[src/rtl/GAM_package.sv]
// Shared types for the node allocation scheduler:
// FSM states, op encodings and the default counter table shape.
package GAM_package;

   typedef enum logic [1:0] {
      S_IDLE,
      S_EXEC,
      S_RESP,
      S_CLR
   } state_t;

   localparam logic OP_ALLOC = 1'b0;
   localparam logic OP_QUERY = 1'b1;

   localparam int DEF_NUM_CLASSES = 16;
   localparam int DEF_CNT_W       = 16;

   typedef logic [DEF_CNT_W-1:0] cnt_tbl_t [DEF_NUM_CLASSES];

endpackage

[src/rtl/rr_arbiter.sv]
// Combinational round-robin pick: search starts one past
// the previous winner and wraps around the request vector.
module rr_arbiter #(
   parameter  int NUM_REQ = 4,
   localparam int ID_W    = $clog2(NUM_REQ)
) (
   input  logic [NUM_REQ-1:0] req,
   input  logic [ID_W-1:0]    last_winner,
   output logic [ID_W-1:0]    winner,
   output logic               valid
);

   int idx;

   always_comb begin
      winner = '0;
      valid  = 1'b0;
      idx    = 0;
      for (int k = 1; k <= NUM_REQ; k++) begin
         idx = (int'(last_winner) + k) % NUM_REQ;
         if (!valid && req[ID_W'(idx)]) begin
            valid  = 1'b1;
            winner = ID_W'(idx);
         end
      end
   end

endmodule

[src/rtl/node_alloc_scheduler.sv]
// Shared per-class node counter table; requesters are served one at a
// time (accept, execute, respond) with a saturating allocate or a query.
module node_alloc_scheduler
   import GAM_package::*;
#(
   parameter  int NUM_REQ     = 4,
   parameter  int NUM_CLASSES = 16,
   parameter  int CNT_W       = 16,
   localparam int ID_W        = $clog2(NUM_REQ),
   localparam int CLS_W       = $clog2(NUM_CLASSES)
) (
   input  logic                            clk,
   input  logic                            rst,
   input  logic [NUM_REQ-1:0]              req,
   input  logic [NUM_REQ-1:0]              op,
   input  logic [NUM_REQ-1:0][CLS_W-1:0]   class_id,
   input  logic                            clear,
   output logic [NUM_REQ-1:0]              gnt,
   output logic                            done,
   output logic [ID_W-1:0]                 rsp_id,
   output logic [CNT_W-1:0]                rsp_count,
   output logic                            rsp_sat,
   output logic                            busy
);

   localparam logic [CNT_W-1:0] CNT_MAX = '1;

   state_t            state, state_nx;
   logic [ID_W-1:0]   last_winner, win_idx, winner;
   logic              win_vld, op_q, pend_clr, do_clr;
   logic              in_range, accept;
   logic [CLS_W-1:0]  cls_q;
   logic [CNT_W-1:0]  cur_cnt, nxt_cnt;
   logic [CNT_W-1:0]  tbl [NUM_CLASSES];

   rr_arbiter #(.NUM_REQ(NUM_REQ)) u_arb (
      .req         (req),
      .last_winner (last_winner),
      .winner      (win_idx),
      .valid       (win_vld)
   );

   assign do_clr   = clear | pend_clr;
   assign accept   = (state == S_IDLE) && !do_clr && win_vld;
   assign in_range = (int'(cls_q) < NUM_CLASSES);
   assign busy     = (state != S_IDLE);

   always_comb begin
      cur_cnt = '0;
      if (in_range) cur_cnt = tbl[cls_q];
      nxt_cnt = cur_cnt;
      if (op_q == OP_ALLOC && in_range && cur_cnt != CNT_MAX)
         nxt_cnt = cur_cnt + CNT_W'(1);
   end

   always_ff @(posedge clk or posedge rst) begin
      if (rst) state <= S_IDLE;
      else     state <= state_nx;
   end

   always_comb begin
      state_nx = state;
      unique case (state)
         S_IDLE: begin
            if (do_clr)       state_nx = S_CLR;
            else if (win_vld) state_nx = S_EXEC;
         end
         S_EXEC:  state_nx = S_RESP;
         S_RESP:  state_nx = S_IDLE;
         S_CLR:   state_nx = S_IDLE;
         default: state_nx = S_IDLE;
      endcase
   end

   always_ff @(posedge clk or posedge rst) begin
      if (rst) begin
         last_winner <= ID_W'(NUM_REQ - 1);
         winner      <= '0;
         op_q        <= OP_ALLOC;
         cls_q       <= '0;
         pend_clr    <= 1'b0;
         gnt         <= '0;
         done        <= 1'b0;
         rsp_id      <= '0;
         rsp_count   <= '0;
         rsp_sat     <= 1'b0;
      end else begin
         gnt  <= '0;
         done <= 1'b0;
         if (accept) begin
            winner      <= win_idx;
            last_winner <= win_idx;
            op_q        <= op[win_idx];
            cls_q       <= class_id[win_idx];
            gnt         <= NUM_REQ'(1) << win_idx;
         end
         if (state == S_EXEC) begin
            done      <= 1'b1;
            rsp_id    <= winner;
            rsp_count <= nxt_cnt;
            rsp_sat   <= (nxt_cnt == CNT_MAX);
         end
         // a clear seen mid-transaction is parked until the next IDLE
         if (state == S_CLR)
            pend_clr <= 1'b0;
         else if (clear && (state == S_EXEC || state == S_RESP))
            pend_clr <= 1'b1;
      end
   end

   always_ff @(posedge clk or posedge rst) begin
      if (rst) begin
         for (int i = 0; i < NUM_CLASSES; i++) tbl[i] <= '0;
      end else if (state == S_CLR) begin
         for (int i = 0; i < NUM_CLASSES; i++) tbl[i] <= '0;
      end else if (state == S_EXEC && op_q == OP_ALLOC && in_range) begin
         tbl[cls_q] <= nxt_cnt;
      end
   end

endmodule

[config.mk]
export PLATFORM = ihp-sg13g2
export DESIGN_NAME = node_alloc_scheduler
export DESIGN_NICKNAME = d
export VERILOG_FILES = /design/src/rtl/GAM_package.sv /design/src/rtl/rr_arbiter.sv /design/src/rtl/node_alloc_scheduler.sv
export SDC_FILE = /design/constraint.sdc
export NUM_CORES = 1
export LEC_CHECK = 0
export ABC_CLOCK_PERIOD_IN_PS = 7100
export BUFFER_PORTS_ARGS = -buffer_cell sg13g2_buf_1
export CELL_PAD_IN_SITES_DETAIL_PLACEMENT = 1
export CELL_PAD_IN_SITES_GLOBAL_PLACEMENT = 1
export CORE_MARGIN = 20
export CORE_UTILIZATION = 51
export DETAILED_ROUTE_END_ITERATION = 7
export GPL_TIMING_DRIVEN = 1
export HOLD_SLACK_MARGIN = 0.05
export PLACE_DENSITY = 0.89
export SYNTH_ARGS = -nofsm -noshare
export SYNTH_HDL_FRONTEND = slang
export SYNTH_SLANG_ARGS = --single-unit
export TNS_END_PERCENT = 100
[constraint.sdc]
create_clock -name clk -period 7.1 [get_ports clk]
set_input_delay 1.065 -clock clk [delete_from_list [all_inputs] [get_ports clk]]
set_output_delay 1.065 -clock clk [all_outputs]
set_load 0.005 [all_outputs]
### Word-level counts from Yosys, hierarchy flattened

Index checks and enable logic that the tools add are counted.

* bits in registers: 292
* bits of input ports: 27
* output and inout port bits: 25
* logic and storage cells: 108

* add/sub/neg operators: 5
* magnitude comparators: 7
* equal/unequal tests: 6
* shift operators: 1
* muxes and demuxes: 40
* bitwise logic cells: 3
* reduce and logical (&&, ||, !) cells: 19

Operators by type and width (count)
* $mux W256: 2
* $bwmux W256: 1
* $bmux W16 S4: 1
* $demux W16 S4: 1
* $mux W16: 4
* $add A16 B1 Y16 const B: 1
* $eq A16 B16 Y1 const B: 1
* $lt A2 B4 Y1 const B: 4
* $mux W1: 16
* $ne A16 B16 Y1 const B: 1
* $mux W2: 6
* $bmux W1 S2: 5
* $logic_and A1 B1 Y1: 9
* $bmux W4 S2: 1
* $mux W4: 2
* $pmux W2 S3: 1
* $reduce_bool A2 Y1: 3
* $ge A5 B5 Y1 const B: 1
* $lt A5 B1 Y1 const B: 1
* $not A4 Y5: 1
* $add A2 B1 Y2 const B: 2
* $add A2 B2 Y2 const B: 2
* $eq A2 B2 Y1 const B: 2
* $logic_not A1 Y1: 4
* other kinds (9): 9

### Longest topological paths before layout

Gate-level depths: netlist of the first run.

* depth after elaboration: 17
* depth in mapped cells: 15
* gate-level depth less buffers: 9

### Modules after synthesis

From an unflattened synthesis of the first run, not the netlist that was laid out.

* cells, all modules: 1235
* area total of the unflattened synthesis: 25348.0 um2

By module, submodules not included
* node_alloc_scheduler: times used 1, cells an instance 1220, area an instance 25199.3 um2, seq. area each 14304.7 um2
* rr_arbiter: times used 1, cells an instance 15, area an instance 148.7 um2, seq. area each 0.0 um2

### Worst setup path before layout of the first run

Ideal clock, no wire load.

* path type: input to register
* start: input req[3]
* end: register cls_q[2]
* setup time: 122 ps
* arrival: 1865 ps
* data required time: 6978 ps
* setup slack: 5113 ps
* cell stages on the path: 6
* buffers on the path: 1
* cell sequence: nor2b_1 > a22oi_1 > o21ai_1 > buf_1 > mux4_1 > mux2_1

* longest elaborated chain between the ends: 15
* elaborated cells between the ends (all ways): 29
* those cells by class: mux: 22; reduce/logical: 7

Ends and longest elaborated chain
* start, declared: RTL line node_alloc_scheduler.sv:14 `input logic [NUM_REQ-1:0] req,`
* $bmux W1 S2: RTL line rr_arbiter.sv:21 `if (!valid && req[ID_W'(idx)]) begin`
* $mux W1 (not written as such) (2 in series): RTL line rr_arbiter.sv:21
* $mux W1: RTL line rr_arbiter.sv:21
* $logic_not A1 Y1: RTL line rr_arbiter.sv:21
* $logic_and A1 B1 Y1: RTL line rr_arbiter.sv:21
* $mux W1: RTL line rr_arbiter.sv:21
* $logic_not A1 Y1: RTL line rr_arbiter.sv:21
* $logic_and A1 B1 Y1: RTL line rr_arbiter.sv:21
* $mux W1: RTL line rr_arbiter.sv:21
* $logic_not A1 Y1: RTL line rr_arbiter.sv:21
* $logic_and A1 B1 Y1: RTL line rr_arbiter.sv:21
* $mux W2: RTL line rr_arbiter.sv:21
* $bmux W4 S2: RTL line node_alloc_scheduler.sv:94 `cls_q <= class_id[win_idx];`
* $mux W4 (not written as such): RTL line node_alloc_scheduler.sv:94
* end signal, assigned: RTL line node_alloc_scheduler.sv:94
* end, declared: RTL line node_alloc_scheduler.sv:32 `logic [CLS_W-1:0] cls_q;`

Several ways; a longest one is shown, not always the timed one. The select of a mux whose other input is x is not followed.
A chain may end at the register's enable or synchronous reset.

### Final worst setup path of the first run

* start: register cls_q[0]
* end: register tbl[216] in the netlist's numbering

* longest elaborated chain between the ends: 10
* elaborated cells between the ends (all ways): 16
* those cells by class: add/sub: 1; order compare: 2; eq/ne: 1; mux: 9; bitwise: 1; reduce/logical: 2

Ends and longest elaborated chain
* $not A4 Y5 (not written as such) *: RTL line node_alloc_scheduler.sv:50, node_alloc_scheduler.sv:117
* branches (longest 6 deep; another with $add A16 B1 Y16)
* $bwmux W256 *: RTL line node_alloc_scheduler.sv:117 `tbl[cls_q] <= nxt_cnt;`
* $mux W256 *: RTL line node_alloc_scheduler.sv:116 `end else if (state == S_EXEC && op_q == OP_ALLOC && in_range) begin`
* $mux W256 *: RTL line node_alloc_scheduler.sv:114 `end else if (state == S_CLR) begin`
* end signal, assigned by index: RTL line node_alloc_scheduler.sv:117
* end, declared: RTL line node_alloc_scheduler.sv:34 `logic [CNT_W-1:0] tbl [NUM_CLASSES];`

Mark *: on every way between the ends. The select of a mux whose other input is x is not followed.

==> summary by stage, run 1 <==
GRT
The initial antenna violation count is 0. The via count of the first global-routing pass was 11,600. The first-pass GRT wire length is 94,400 um. Global routing used a little under an eighth of the available tracks across all layers. Entering global routing, the biggest net connects 9 pins. For this run the aggregate overflow at the end of global routing stands at 0.

Placed design
The placer's final routability congestion estimate is 0.537. The detailed placer's ending HPWL is 43,200 um. The pre-CTS setup slack is around 3.5 ns. The cell area reported after detailed placement is 0.0254 mm2. In this run the tool buffered the top-level ports with 51 buffer cells.

Critical path
In this run the worst path has a maximum fanout of 8. The capture point of the worst reg-to-reg path is tbl[216]$_DFFE_PP0P_. The kind of critical path is reg -> reg. The critical path endpoint category is a register. The worst register-to-register path has a setup slack of 3.19 ns. The nature of the critical path startpoint is a register.

The worst flop-to-flop path startpoint is cls_q[0]$_DFFE_PP0P_. The data required time at the worst endpoint is 7.28 ns. The depth of the worst register-to-register path is 13.

The signal arrival time at the worst endpoint is between 4 and 5 ns.

Pwr
The leakage power is between 1 and 1.5 uW. IR analysis of the VDD net gives a maximum drop of 0.00228 V. The power density relative to cell area is 180 mW/mm2.

Timing
Measured against its own limit, the worst slew margin works out to slightly above 70%. The worst path in the final design needs a cycle of a little under 4 ns, including I/O delays and setup. The maximum clock frequency is 256 MHz. Setup repair after global routing left no endpoint under its margin. The final-report hold violation count came to 0.

Clock skew on the completed layout was measured at 0.0147 ns. Across all setup checks in the final design, the least slack found is 3.19 ns. The setup TNS is 0 ns. The final-report max-slew violation count is 0. The fraction of the cycle the final worst path needs is between 50% and 60%.

The max-fanout violation count is 0. Setup violations remaining at the end of the flow were counted as 0. For the pin with the worst max-slew slack, the measured transition is 0.691 ns.

Detailed routing
The wire length on Metal3 is 26,600 um. After detailed routing, the Metal4 layer carries 5650 um of wire. The routed wire length per instance is 44.6 um. The Metal2 routed wirelength after detailed routing is approximately 31,000 um.

The pre-antenna-repair detailed-routing pass consisted of 4 iterations. The wire length reported by the detailed router is 63,300 um. In the routed design, unresolved DRC markers number 0.

Using the TritonRoute via totals, the vias-per-cell ratio works out to 8.03. After the first detailed-routing iteration, the DRC count stood at 975. Across all layers, the routed design uses 11,400 vias. The topmost layer with routed signal wires is Metal5.

In this run the remaining antenna-violating nets after routing total 0.

CTS
The number of CTS-inserted buffers is 46. The number of H-tree levels is 3. Clock-pin slew was measured on the worst setup and hold paths at approximately 0.030 ns.

The number of setup buffers added after CTS is 0. The maximum number of buffers from clock root to sink is 3. CTS placed an instance of sg13g2_buf_8 at the clock tree root. The insertion delay of the later-clocked pin in the worst-skew pair is 0.32 ns.

The number of buffers added to fix hold violations after cts is 0. The TritonCTS clock tree is built. The clock sink total is 292. The number of resized instances in the post-cts repair step is 0.

Worst hold path
The start point of the worst hold path is rsp_count[11]$_DFFE_PP0P_. The path with the worst hold slack has its endpoint at rsp_count[11]$_DFFE_PP0P_. The instance count along the most critical hold path is 2. The path class of the lowest-slack min-delay path is reg -> reg.

Floorplan
52 I/O pins were placed. Across the placement rows, the number of tap cells is 0. The initial utilization of the core area, before any placement, comes to 51.7%. The total number of placement rows is 58. The placeable core region is around 0.05 mm2. The total die area is 0.0687 mm2. The y dimension of the die is 262 um. In this run the horizontal extent of the chip is 262 um.

Finish
The number of antenna diodes is 0. After routing the design area is 0.0274 mm2. For this run, the post-layout net count is approximately 1,400.

The signed area change from the synthesized netlist to the final layout is 9.15%. The post-route netlist has 4.09% of its cells at a drive strength greater than 1.

Synthesis
The top-area cell type share of the netlist area is a little under three fifths. The synthesized design spends more area on one cell type than any other, namely sg13g2_dfrbpq_1. The post-synthesis instance area is roughly 0.025 mm2. The average instance in the mapped netlist occupies between 20 and 25 um2. Synthesis inferred 292 register bits. The number of synthesis warnings is 1. The register area share after synthesis is 56.9%. The unique cell type count in the Yosys netlist is 34. Synthesis produced a netlist whose cell count is 1,247. In the post-synthesis netlist, the biggest area contributors are sg13g2_dfrbpq_1 (57%), sg13g2_mux4_1 (11%), sg13g2_o21ai_1 (9.5%), sg13g2_nand2_1 (8.3%), sg13g2_a22oi_1 (2.1%). The number of nets in the synthesized netlist is 1,274. The flip-flop cell with the highest count after synthesis is sg13g2_dfrbpq_1.

Job
Across the run, the number of max-cap violations was 0.

Run status
The run finished with clean final reports.
-- stage by stage --
| step | instances | utilization (%) | total power (uW) | hold WS [ns] |
|---|---|---|---|---|
| after detailed placement | 1369 | 52.3 | 3490 | 0.275 |
| after CTS | 1419 | 56.5 | 4900 | 0.287 |
| after global routing | 1419 | 56.5 | 5030 | 0.295 |
| after floorplan | 1247 | - | 3350 | 0.262 |
| final | 1419 | 56.5 | 4930 | 0.283 |
| after global placement | 1369 | 52.3 | 3470 | 0.269 |
-- kinds of logic (layout without fill, tap and decap cells) --
logic type	Yosys count	count (layout)	share of synthesized area, %
DFF	292	292	56.9
muxes	91	91	12.1
buffers and inverters	154	326	6.63
AOI/OAI and AO/OA	339	339	12.6
and+or+nand+nor	364	364	11.3
xor gates and xnor gates	7	7	0.404
-- routing by layer --
metal	up-vias	GRT usage (%)
Metal1	5011	-
Metal2	5736	30.3
Metal3	643	17.5
Metal4	8	1.47
Metal5	-	0
-- cells in the mapped netlist, types with 10 or more instances --
cell,number
sg13g2_mux4_1,70
sg13g2_o21ai_1,263
sg13g2_buf_4,10
sg13g2_a21oi_1,24
sg13g2_buf_1,61
sg13g2_a22oi_1,48
sg13g2_nor2_1,12
sg13g2_dfrbpq_1,292
sg13g2_buf_2,21
sg13g2_inv_1,40
sg13g2_nand2_1,286
sg13g2_and2_1,13
sg13g2_mux2_1,20
sg13g2_buf_8,15
-- how the worst max path moves through the flow --
stage | startpoint | end | slack (ns) | cells after the start
floorplan | rst | cls_q[0]$_DFFE_PP0P_ | 0.90 | 1
global placement | cls_q[0]$_DFFE_PP0P_ | tbl[120]$_DFFE_PP0P_ | 3.76 | 13
detailed placement | cls_q[0]$_DFFE_PP0P_ | tbl[237]$_DFFE_PP0P_ | 3.53 | 15
CTS | cls_q[0]$_DFFE_PP0P_ | rsp_sat$_DFFE_PP0P_ | 3.38 | 14
global route | cls_q[0]$_DFFE_PP0P_ | tbl[216]$_DFFE_PP0P_ | 3.11 | 13
finish | cls_q[0]$_DFFE_PP0P_ | tbl[216]$_DFFE_PP0P_ | 3.19 | 13
-- cell type report --
type	instances	area, um2
inverter	40	218
multi-input combinational	801	9180
clock inverter	1	10.9
fill	2911	21200
timing repair buffer	236	1710
clock buffer	49	2030
sequential	292	14300
-- where the power goes --
part | internal [uW] | switching (uW)
sequential | 2340 | 44.1
clock | 910 | 499
combinational | 542 | 594
-- flip-flops by register name, indices dropped and copies added (netlist names) --
name         flops
done             1
rsp_sat          1
tbl            256
rsp_count       16
gnt              4
rsp_id           2
last_winner      2
op_q             1
winner           2
state            2
pend_clr         1
cls_q            4
-- critical path: stages (launching register included) --
cell             delay [ns]
sg13g2_dfrbpq_1        0.30
sg13g2_buf_1           0.29
sg13g2_buf_1           0.31
sg13g2_buf_1           0.31
sg13g2_buf_1           0.40
sg13g2_mux4_1          0.34
sg13g2_a22oi_1         0.20
sg13g2_a22oi_1         0.23
sg13g2_nand3_1         0.13
sg13g2_or2_1           0.18
sg13g2_nand4_1         0.24
sg13g2_xor2_1          0.42
sg13g2_buf_1           0.32
sg13g2_o21ai_1         0.12
-- layout by cell type (no fill, tap or decap) --
| cell | n |
|---|---|
| sg13g2_dfrbpq_1 | 292 |
| sg13g2_nand2b_1 | 6 |
| sg13g2_or2_1 | 4 |
| sg13g2_xnor2_1 | 3 |
| sg13g2_buf_8 | 9 |
| sg13g2_nor2_1 | 12 |
| sg13g2_inv_4 | 1 |
| sg13g2_buf_16 | 40 |
| sg13g2_and3_1 | 2 |
| sg13g2_nand3b_1 | 1 |
| sg13g2_buf_1 | 236 |
| sg13g2_nand4_1 | 5 |
| sg13g2_nand2_2 | 1 |
| sg13g2_inv_1 | 40 |
| sg13g2_and2_1 | 13 |
| sg13g2_nor4_1 | 3 |
| sg13g2_nor2b_2 | 2 |
| sg13g2_nand2_1 | 286 |
| sg13g2_mux2_1 | 20 |
| sg13g2_mux2_2 | 1 |
| sg13g2_nor2b_1 | 9 |
| sg13g2_a21oi_1 | 24 |
| sg13g2_or4_1 | 3 |
| sg13g2_xor2_1 | 4 |
| sg13g2_nand3_1 | 9 |
| sg13g2_mux4_1 | 70 |
| sg13g2_a21o_1 | 4 |
| sg13g2_o21ai_1 | 263 |
| sg13g2_nor3_1 | 3 |
| sg13g2_and4_1 | 1 |
| sg13g2_nor2_2 | 2 |
| sg13g2_a22oi_1 | 48 |
| sg13g2_nor4_2 | 2 |
Note: power is estimated with default switching activity, not from simulation.
==> run 2, diff against run 1 <==
Settings changed: ABC_CLOCK_PERIOD_IN_PS 7100 to 3500, CORE_UTILIZATION 51 to 46, PLACE_DENSITY 0.89 to 0.85.
Clock period 7.1 ns to 3.5 ns, I/O delays scaled along.
==> summary by stage, run 2 (synthesis gave the netlist of run 1 again) <==
Timing
The maximum clock frequency is 334 MHz. Hold timing on the final database bottoms out at a slack of 0.276 ns. The relative slew slack is 74.3%.

The worst path uses 85.5% of the clock period. Setup violations remaining at the end of the flow were counted as 0. The setup TNS is 0 ns. Clock skew on the completed layout was measured at 0.0104 ns. Setup repair after global routing left no endpoint under its margin. The setup slack after layout is 0.506 ns. The max-fanout violation count is 0. The time the final worst path needs with I/O delays and setup is between 2 and 3 ns. At the pin with the least slew margin, the transition time is 0.645 ns.

The final-report hold violation count is 0. The final-report max-slew violation count is 0.

Critical path
Of all nets on the critical path, the largest fanout is 8. The worst setup path is captured at a register. Measured in cells, the most critical reg-to-reg path has a length of 12. The signal on the critical path passes through buf_2, buf_2, mux4_1, a22oi_1, a22oi_1, nand4_1, nor2_2, nand4_1, xor2_1, buf_1, nor2_1, a21o_1.

The number of buffers and inverters on the critical path is 3. The signal arrival time at the worst endpoint is 3.19 ns. The standard cell with the maximum stage delay on the critical path is sg13g2_dfrbpq_1. The worst setup path is launched from a register. On the worst path, the slowest cell contributes a delay of 0.36 ns. At the worst endpoint, the required time is 3.69 ns. The kind of critical path is reg -> reg. The critical path runs through a total of 12 cells. Grouping stages by cell kind, the critical path spends the most delay in simple AND/OR/NAND/NOR gates.

Finish
The number of antenna diodes is 0. The most common cell after layout, fill and taps aside is sg13g2_dfrbpq_1. The register with the highest flop count is tbl. At the end of the flow, the number of nets in the layout was approximately 1,400.

The flip-flop count of the largest register after layout is roughly 260. Leaving out fill and tap cells, the most frequent cells in the layout are sg13g2_dfrbpq_1 (292), sg13g2_nand2_1 (286), sg13g2_o21ai_1 (263), sg13g2_buf_1 (227), sg13g2_mux4_1 (70). Relative to the synthesized area, the layout overhead comes to 9.26%. The ratio of cells with drive above 1 in the final layout is 4.86%. The largest registers in the layout are tbl (256), rsp_count (16).

Floorplan
The well tap count is 0. The y dimension of the die is 274 um. In this run the horizontal extent of the chip is 274 um. The starting utilization of the core area is 46.8%. The floorplan step defined a core boundary enclosing 0.0538 mm2. Row generation in the floorplan step produced 61 rows. During I/O placement, the number of pins put on the boundary was 52. The total die area is 0.0750 mm2.

CTS
The number of CTS-inserted buffers is 46. The tree is rooted in a sg13g2_buf_8. TritonCTS built the clock tree.

The insertion delay of the later-clocked pin in the worst-skew pair is approximately 0.31 ns. The number of setup buffers added after CTS is 0. The number of buffers added to fix hold violations after cts is 0. The maximum number of buffers from clock root to sink is 3. The number of resized instances in the post-cts repair step is 0. Clock tree synthesis found a total of 292 sinks.

The number of H-tree levels is 3. The clock transition at the registers of the reported paths is around 0.030 ns.

GRT
The initial antenna violation count is 0. For this run, global-route usage on Metal4 was measured as 0.711%. The via count of the first global-routing pass came to 11,100. The busiest metal layer after global routing is Metal2.

The total overflow left after global routing is 0. Entering global routing, the biggest net connects 9 pins. The global routing Metal3 resource utilization is 15.3%.

The first-pass GRT wire length is 86,400 um. Global routing used 24.2% of the available Metal2 tracks. Across every metal layer, demand over resource in global routing totals 9.80%.

Placed design
The pre-CTS setup slack is 0.613 ns. The number of buffers added on ports is just over 50. After legalization and detailed placement, the total HPWL measured 42,400 um.

The placer's final routability congestion estimate is ~0.56.

Detailed routing
Wires add up to 57,700 um. The routed wire length per instance is 40.6 um. The number of iterations in the first detailed-routing pass is 5. Using the TritonRoute via totals, the vias-per-cell ratio works out to 7.56. The DRC marker count from the first detailed-route iteration is 740. The detail route stage leaves a number of antenna-violating nets equal to 0. The routed layout has 10,700 vias. The number of design rule violations left after detail routing is 0.

Worst hold path
The worst hold path belongs to the class reg -> reg. The worst hold path was traced through 2 stages.

Run status
The run finished with clean final reports.

Job
The reported max-cap violation count is 0.

Pwr
Summed over all cells, the static leakage comes to roughly 1.7 uW. IR analysis of the VDD net gives a maximum drop of 0.00554 V. The power density relative to cell area is 361 mW/mm2.

The power after layout is between 9000 and 10,000 uW.
==> run 2: layout make-up <==
class	count	area, um2
fill	3350	26300
sequential	292	14300
multi-input combinational	801	9180
clock buffer	49	2030
timing repair buffer	237	1740
inverter	40	220
clock inverter	1	10.9
==> run 2: routing by layer <==
layer,wire (um),share of wire (%)
Metal4,2960,5.1
Metal5,24,0.042
Metal2,29100,50
Metal3,25600,44
==> run 2: power breakdown <==
group	internal [uW]	switching (uW)
combinational	1100	1140
sequential	4740	100
clock	1850	989
total	7690	2230
==> run 2: worst paths after layout <==
| kind | slack [ns] | endpoint | startpoint |
|---|---|---|---|
| min | 0.28 | rsp_count[12]$_DFFE_PP0P_ | rsp_count[12]$_DFFE_PP0P_ |
| min in group asynchronous | 0.49 | tbl[118]$_DFFE_PP0P_ | rst |
| min reg2reg | 0.28 | rsp_count[12]$_DFFE_PP0P_ | rsp_count[12]$_DFFE_PP0P_ |
| max reg2reg | 0.51 | rsp_sat$_DFFE_PP0P_ | cls_q[0]$_DFFE_PP0P_ |
| max in group asynchronous | 1.96 | rsp_count[12]$_DFFE_PP0P_ | rst |
| max | 0.51 | rsp_sat$_DFFE_PP0P_ | cls_q[0]$_DFFE_PP0P_ |
==> run 2: stage by stage <==
step	area (um2)	util [%]	std cells
6_report	27500	51.1	1420
5_1_grt	27500	51.1	1420
4_1_cts	27500	51.1	1420
3_5_place_dp	25400	47.3	1370
3_3_place_gp	25400	47.3	1370
2_1_floorplan	25100	-	1247
==> run 2: worst register-to-register path: cells and delay by family, from the launching register on <==
| kind | cells | stage delay (ns) |
|---|---|---|
| compound gates | 3 | 0.41 |
| xor+xnor | 1 | 0.35 |
| buf+inv | 3 | 0.74 |
| flops | 1 | 0.36 |
| mux | 1 | 0.28 |
| simple gates | 4 | 0.76 |
==> run 3, diff against run 2 <==
Settings changed: ABC_AREA from default to 1, CORE_UTILIZATION 46 to 44, CTS_CLUSTER_DIAMETER from default to 120, PLACE_DENSITY 0.85 to default, PLACE_DENSITY_LB_ADDON from default to 0.1.
==> summary by stage, run 3 <==
Synthesis
The flip-flop cell with the highest count after synthesis is sg13g2_dfrbpq_1. The top-area cell type share of the netlist area is 53.8%. The average instance area after synthesis is 14.8 um2.

The number of nets handed over by synthesis was ~1,800. The cell area that synthesis handed to floorplanning was 0.0266 mm2. By count the netlist is led by sg13g2_nand2_1 (573), sg13g2_dfrbpq_1 (292), sg13g2_o21ai_1 (283). The register bit total from synthesis is about 300. For this run, the number of Yosys warnings is 1. In the synthesized netlist, the number of instances is approximately 1,800. The cell taking the most area after synthesis is sg13g2_dfrbpq_1. In the post-synthesis netlist, the cell with the most instances is sg13g2_nand2_1. Sequential elements use between 50% and 60% of the synthesized area.

Synthesis instantiated 30 different standard cells from the library. By area the synthesized netlist is led by sg13g2_dfrbpq_1 (54%), sg13g2_nand2_1 (16%), sg13g2_o21ai_1 (9.7%), sg13g2_nor2_1 (5.8%), sg13g2_nand3_1 (2.2%).

Critical path
The worst-path maximum fanout is 8. The critical path goes through buf_2, nor2_2, buf_2, buf_1, nand2_1, o21ai_1, nor2_1, nor2_1, nor2_1, nand2_1, nand3_1, nor2b_2, nand2_1, nand3_1, nor2_2, nand2_2, nor2_2, xor2_1, buf_2, o21ai_1. The setup check on the worst reg-to-reg path leaves a slack of 0.31 ns.

The signal arrival time at the worst endpoint is 3.37 ns. The largest stage delay on the critical path is 0.33 ns. The largest individual stage delay along the critical path comes from the cell sg13g2_xor2_1. The number of buffers and inverters on the critical path is 4.

At the worst endpoint, the required time is between 3 and 4 ns. In this run the worst setup path begins at cls_q[0]$_DFFE_PP0P_. The worst register-to-register path has a depth of 20. In this run the number of cells on the critical path is 20. STA classifies the critical path endpoint as a register. The worst flop-to-flop path startpoint is cls_q[0]$_DFFE_PP0P_. The critical path ends at tbl[109]$_DFFE_PP0P_. In this run the critical register-to-register path is captured at tbl[109]$_DFFE_PP0P_.

The kind of critical path is reg -> reg. The nature of the critical path startpoint is a register. The cell family with the largest share of critical-path delay is simple AND/OR/NAND/NOR gates.

Finish
The area growth from synthesis to layout is 9.90%. The number of nets in the layout is roughly 2,000. The register with the most flip-flops in the layout has 256 of them. The number of antenna diodes is 0. The most common cell after layout, fill and taps aside is sg13g2_nand2_1. In the final layout, the share of cells above drive strength 1 is roughly 5.0%. The largest registers in the layout are tbl (256), rsp_count (16). The top cell types in the final layout, fill and taps aside, are sg13g2_nand2_1 (572), sg13g2_dfrbpq_1 (292), sg13g2_o21ai_1 (283), sg13g2_buf_1 (244), sg13g2_nor2_1 (210). The register with the highest flop count is tbl. After filler insertion, the fill cell instance count of the layout stands at ~4,000. The final design utilization is 49.3%.

Timing
The fraction of the cycle the final worst path needs is 91.2%. The setup TNS is 0 ns. The transition time at the pin with the least slew margin is 0.502 ns. The time the final worst path needs with I/O delays and setup is 3.19 ns. The maximum clock frequency is 313 MHz. The final number of setup-violating endpoints is 0.

The relative slew slack is 80.0%. The final-report hold violation count came to 0. Setup repair after global routing left no endpoint under its margin. The final-report max-slew violation count came to 0. The final hold slack is 0.289 ns. The setup slack after layout is 0.310 ns. On the final layout, the worst clock skew is 0.0244 ns.

The max-fanout violation count came to 0.

GRT
The total routing usage reported by global routing is 11.1%. Entering global routing, the biggest net connects 9 pins. The remaining global-route overflow is 0. The first global-routing pass estimated 103,000 um of wire. The initial antenna violation count is 0. The via count of the first global-routing pass came to 13,600.

Pwr
Across the VDD grid, the largest voltage drop is a little under 0.006 V. Sequential cells account for 51.1% of the total power. Of the total power, the share spent switching nets is 26.4%. Cell internal power was estimated by the tool at 7020 uW.

Of the total power, the clock network draws a little under a third. The power density relative to cell area is 326 mW/mm2. The net switching component of the power is between 2000 and 3000 uW.

Combinational logic burns 18.9% of the power. Summed over all cells, the static leakage comes to 1.84 uW.

CTS
The maximum number of buffers from clock root to sink is 3. The TritonCTS clock tree is built. The number of CTS-inserted buffers is 46. The clock transition at the registers of the reported paths is approximately 0.030 ns.

The number of buffers added to fix hold violations after cts is 0. The H-tree generated during clock tree synthesis spans 3 levels. The clock net in this run drives a total of 292 sinks. Clock latency on the worst-skew pair, taken at its later pin, is 0.32 ns. The clock root buffer is sg13g2_buf_8.

Placed design
The placer's final routability congestion estimate is 0.490. Prior to clock tree synthesis, the placed netlist has a worst setup slack of 0.235 ns. The detailed placer's ending HPWL is 53,100 um. The count of buffers added on input and output ports is between 50 and 60.

Floorplan
The floorplan step defined a die boundary enclosing 0.0817 mm2. Row generation in the floorplan step produced 64 rows. The placeable core region is 0.0593 mm2. The die is 286 um tall. Once the floorplan was initialized, standard cells occupied 44.8% of the core. From left edge to right edge, the die measures around 290 um. Tap insertion was completed with 0 tapcells. Pin placement for this block handled 52 I/O pins.

Job
The reported max-cap violation count is 0.

Worst hold path
The worst hold path was traced through 2 stages. The worst hold path belongs to the class reg -> reg.

Detailed routing
The final antenna-violating net count is 0. The number of design rule violations left after detail routing is 0. Wires add up to 69,100 um. The routed via count divided by cell count is 6.36.

The DRC marker count from the first detailed-route iteration is 612. Before antenna repair, the detailed router went through 5 iterations. The via count of the routed design is 12,600. After detailed routing, the average wire length per cell comes to ~35 um.

Run status
The flow ran to the end, and the final reports show no timing, DRC or antenna violations.
==> run 3: what timing repair did <==
item,in CTS,in global routing
setup endpoints to repair,0,51
setup buffers,0,4
resized for setup,0,4
==> run 3: final cells by class <==
type | count | area [um2] | share of cell area (%)
clock buffers | 49 | 2030 | 6.93
multi-input cells | 1286 | 10400 | 35.6
clock inverters | 1 | 10.9 | 0.0373
inverters | 101 | 577 | 1.97
flip-flops and latches | 292 | 14300 | 48.9
repair buffers | 257 | 1900 | 6.51
==> run 3: per-stage QoR <==
stage	total power, uW	cells	area, um2
after floorplan	6080	1794	26600
after global placement	6670	1932	27100
after detailed placement	6700	1932	27100
after CTS	9550	1982	29200
after global routing	9870	1986	29200
final	9540	1986	29200
==> run 3: how the worst min path moves through the flow <==
stage	slack, ns	endpoint	start
floorplan	0.26	pend_clr$_DFFE_PP0P_	pend_clr$_DFFE_PP0P_
global placement	0.27	pend_clr$_DFFE_PP0P_	pend_clr$_DFFE_PP0P_
detailed placement	0.28	tbl[2]$_DFFE_PP0P_	tbl[2]$_DFFE_PP0P_
CTS	0.29	tbl[177]$_DFFE_PP0P_	tbl[177]$_DFFE_PP0P_
global route	0.30	tbl[141]$_DFFE_PP0P_	tbl[141]$_DFFE_PP0P_
finish	0.29	tbl[2]$_DFFE_PP0P_	tbl[2]$_DFFE_PP0P_
==> run 3: worst reg2reg max path: cells and delay by family, from the launching register on <==
kind / cells / stage delay, ns
compound gates: 2 / 0.14
simple gates: 13 / 1.45
flops: 1 / 0.28
xor+xnor: 1 / 0.33
buf+inv: 4 / 0.85
==> run 3: layer usage <==
layer | routed length (um) | vias up | global-route usage (%)
Metal2 | 35600 | 6138 | 26.6
Metal5 | 74 | - | 0
Metal1 | - | 6331 | -
Metal4 | 1150 | 7 | 0.0795
Metal3 | 32300 | 159 | 18.6
==> run 3: power by group through the flow <==
stage                     Clock [uW]  Combinational [uW]  Sequential (uW)
after global routing            2990                2000             4880
after floorplan                    0                1180             4900
after global placement             0                1770             4900
after detailed placement           0                1790             4910
final                           2870                1800             4870
after CTS                       2870                1800             4870
==> run 3: kinds of logic (layout without fill, tap and decap cells) <==
group / after synthesis / count (layout) / share of synthesized area [%]
flops: 292 / 292 / 53.8
simple gates: 951 / 951 / 27.4
buf+inv: 216 / 408 / 7.12
compound gates: 328 / 328 / 11.3
xor+xnor: 7 / 7 / 0.382
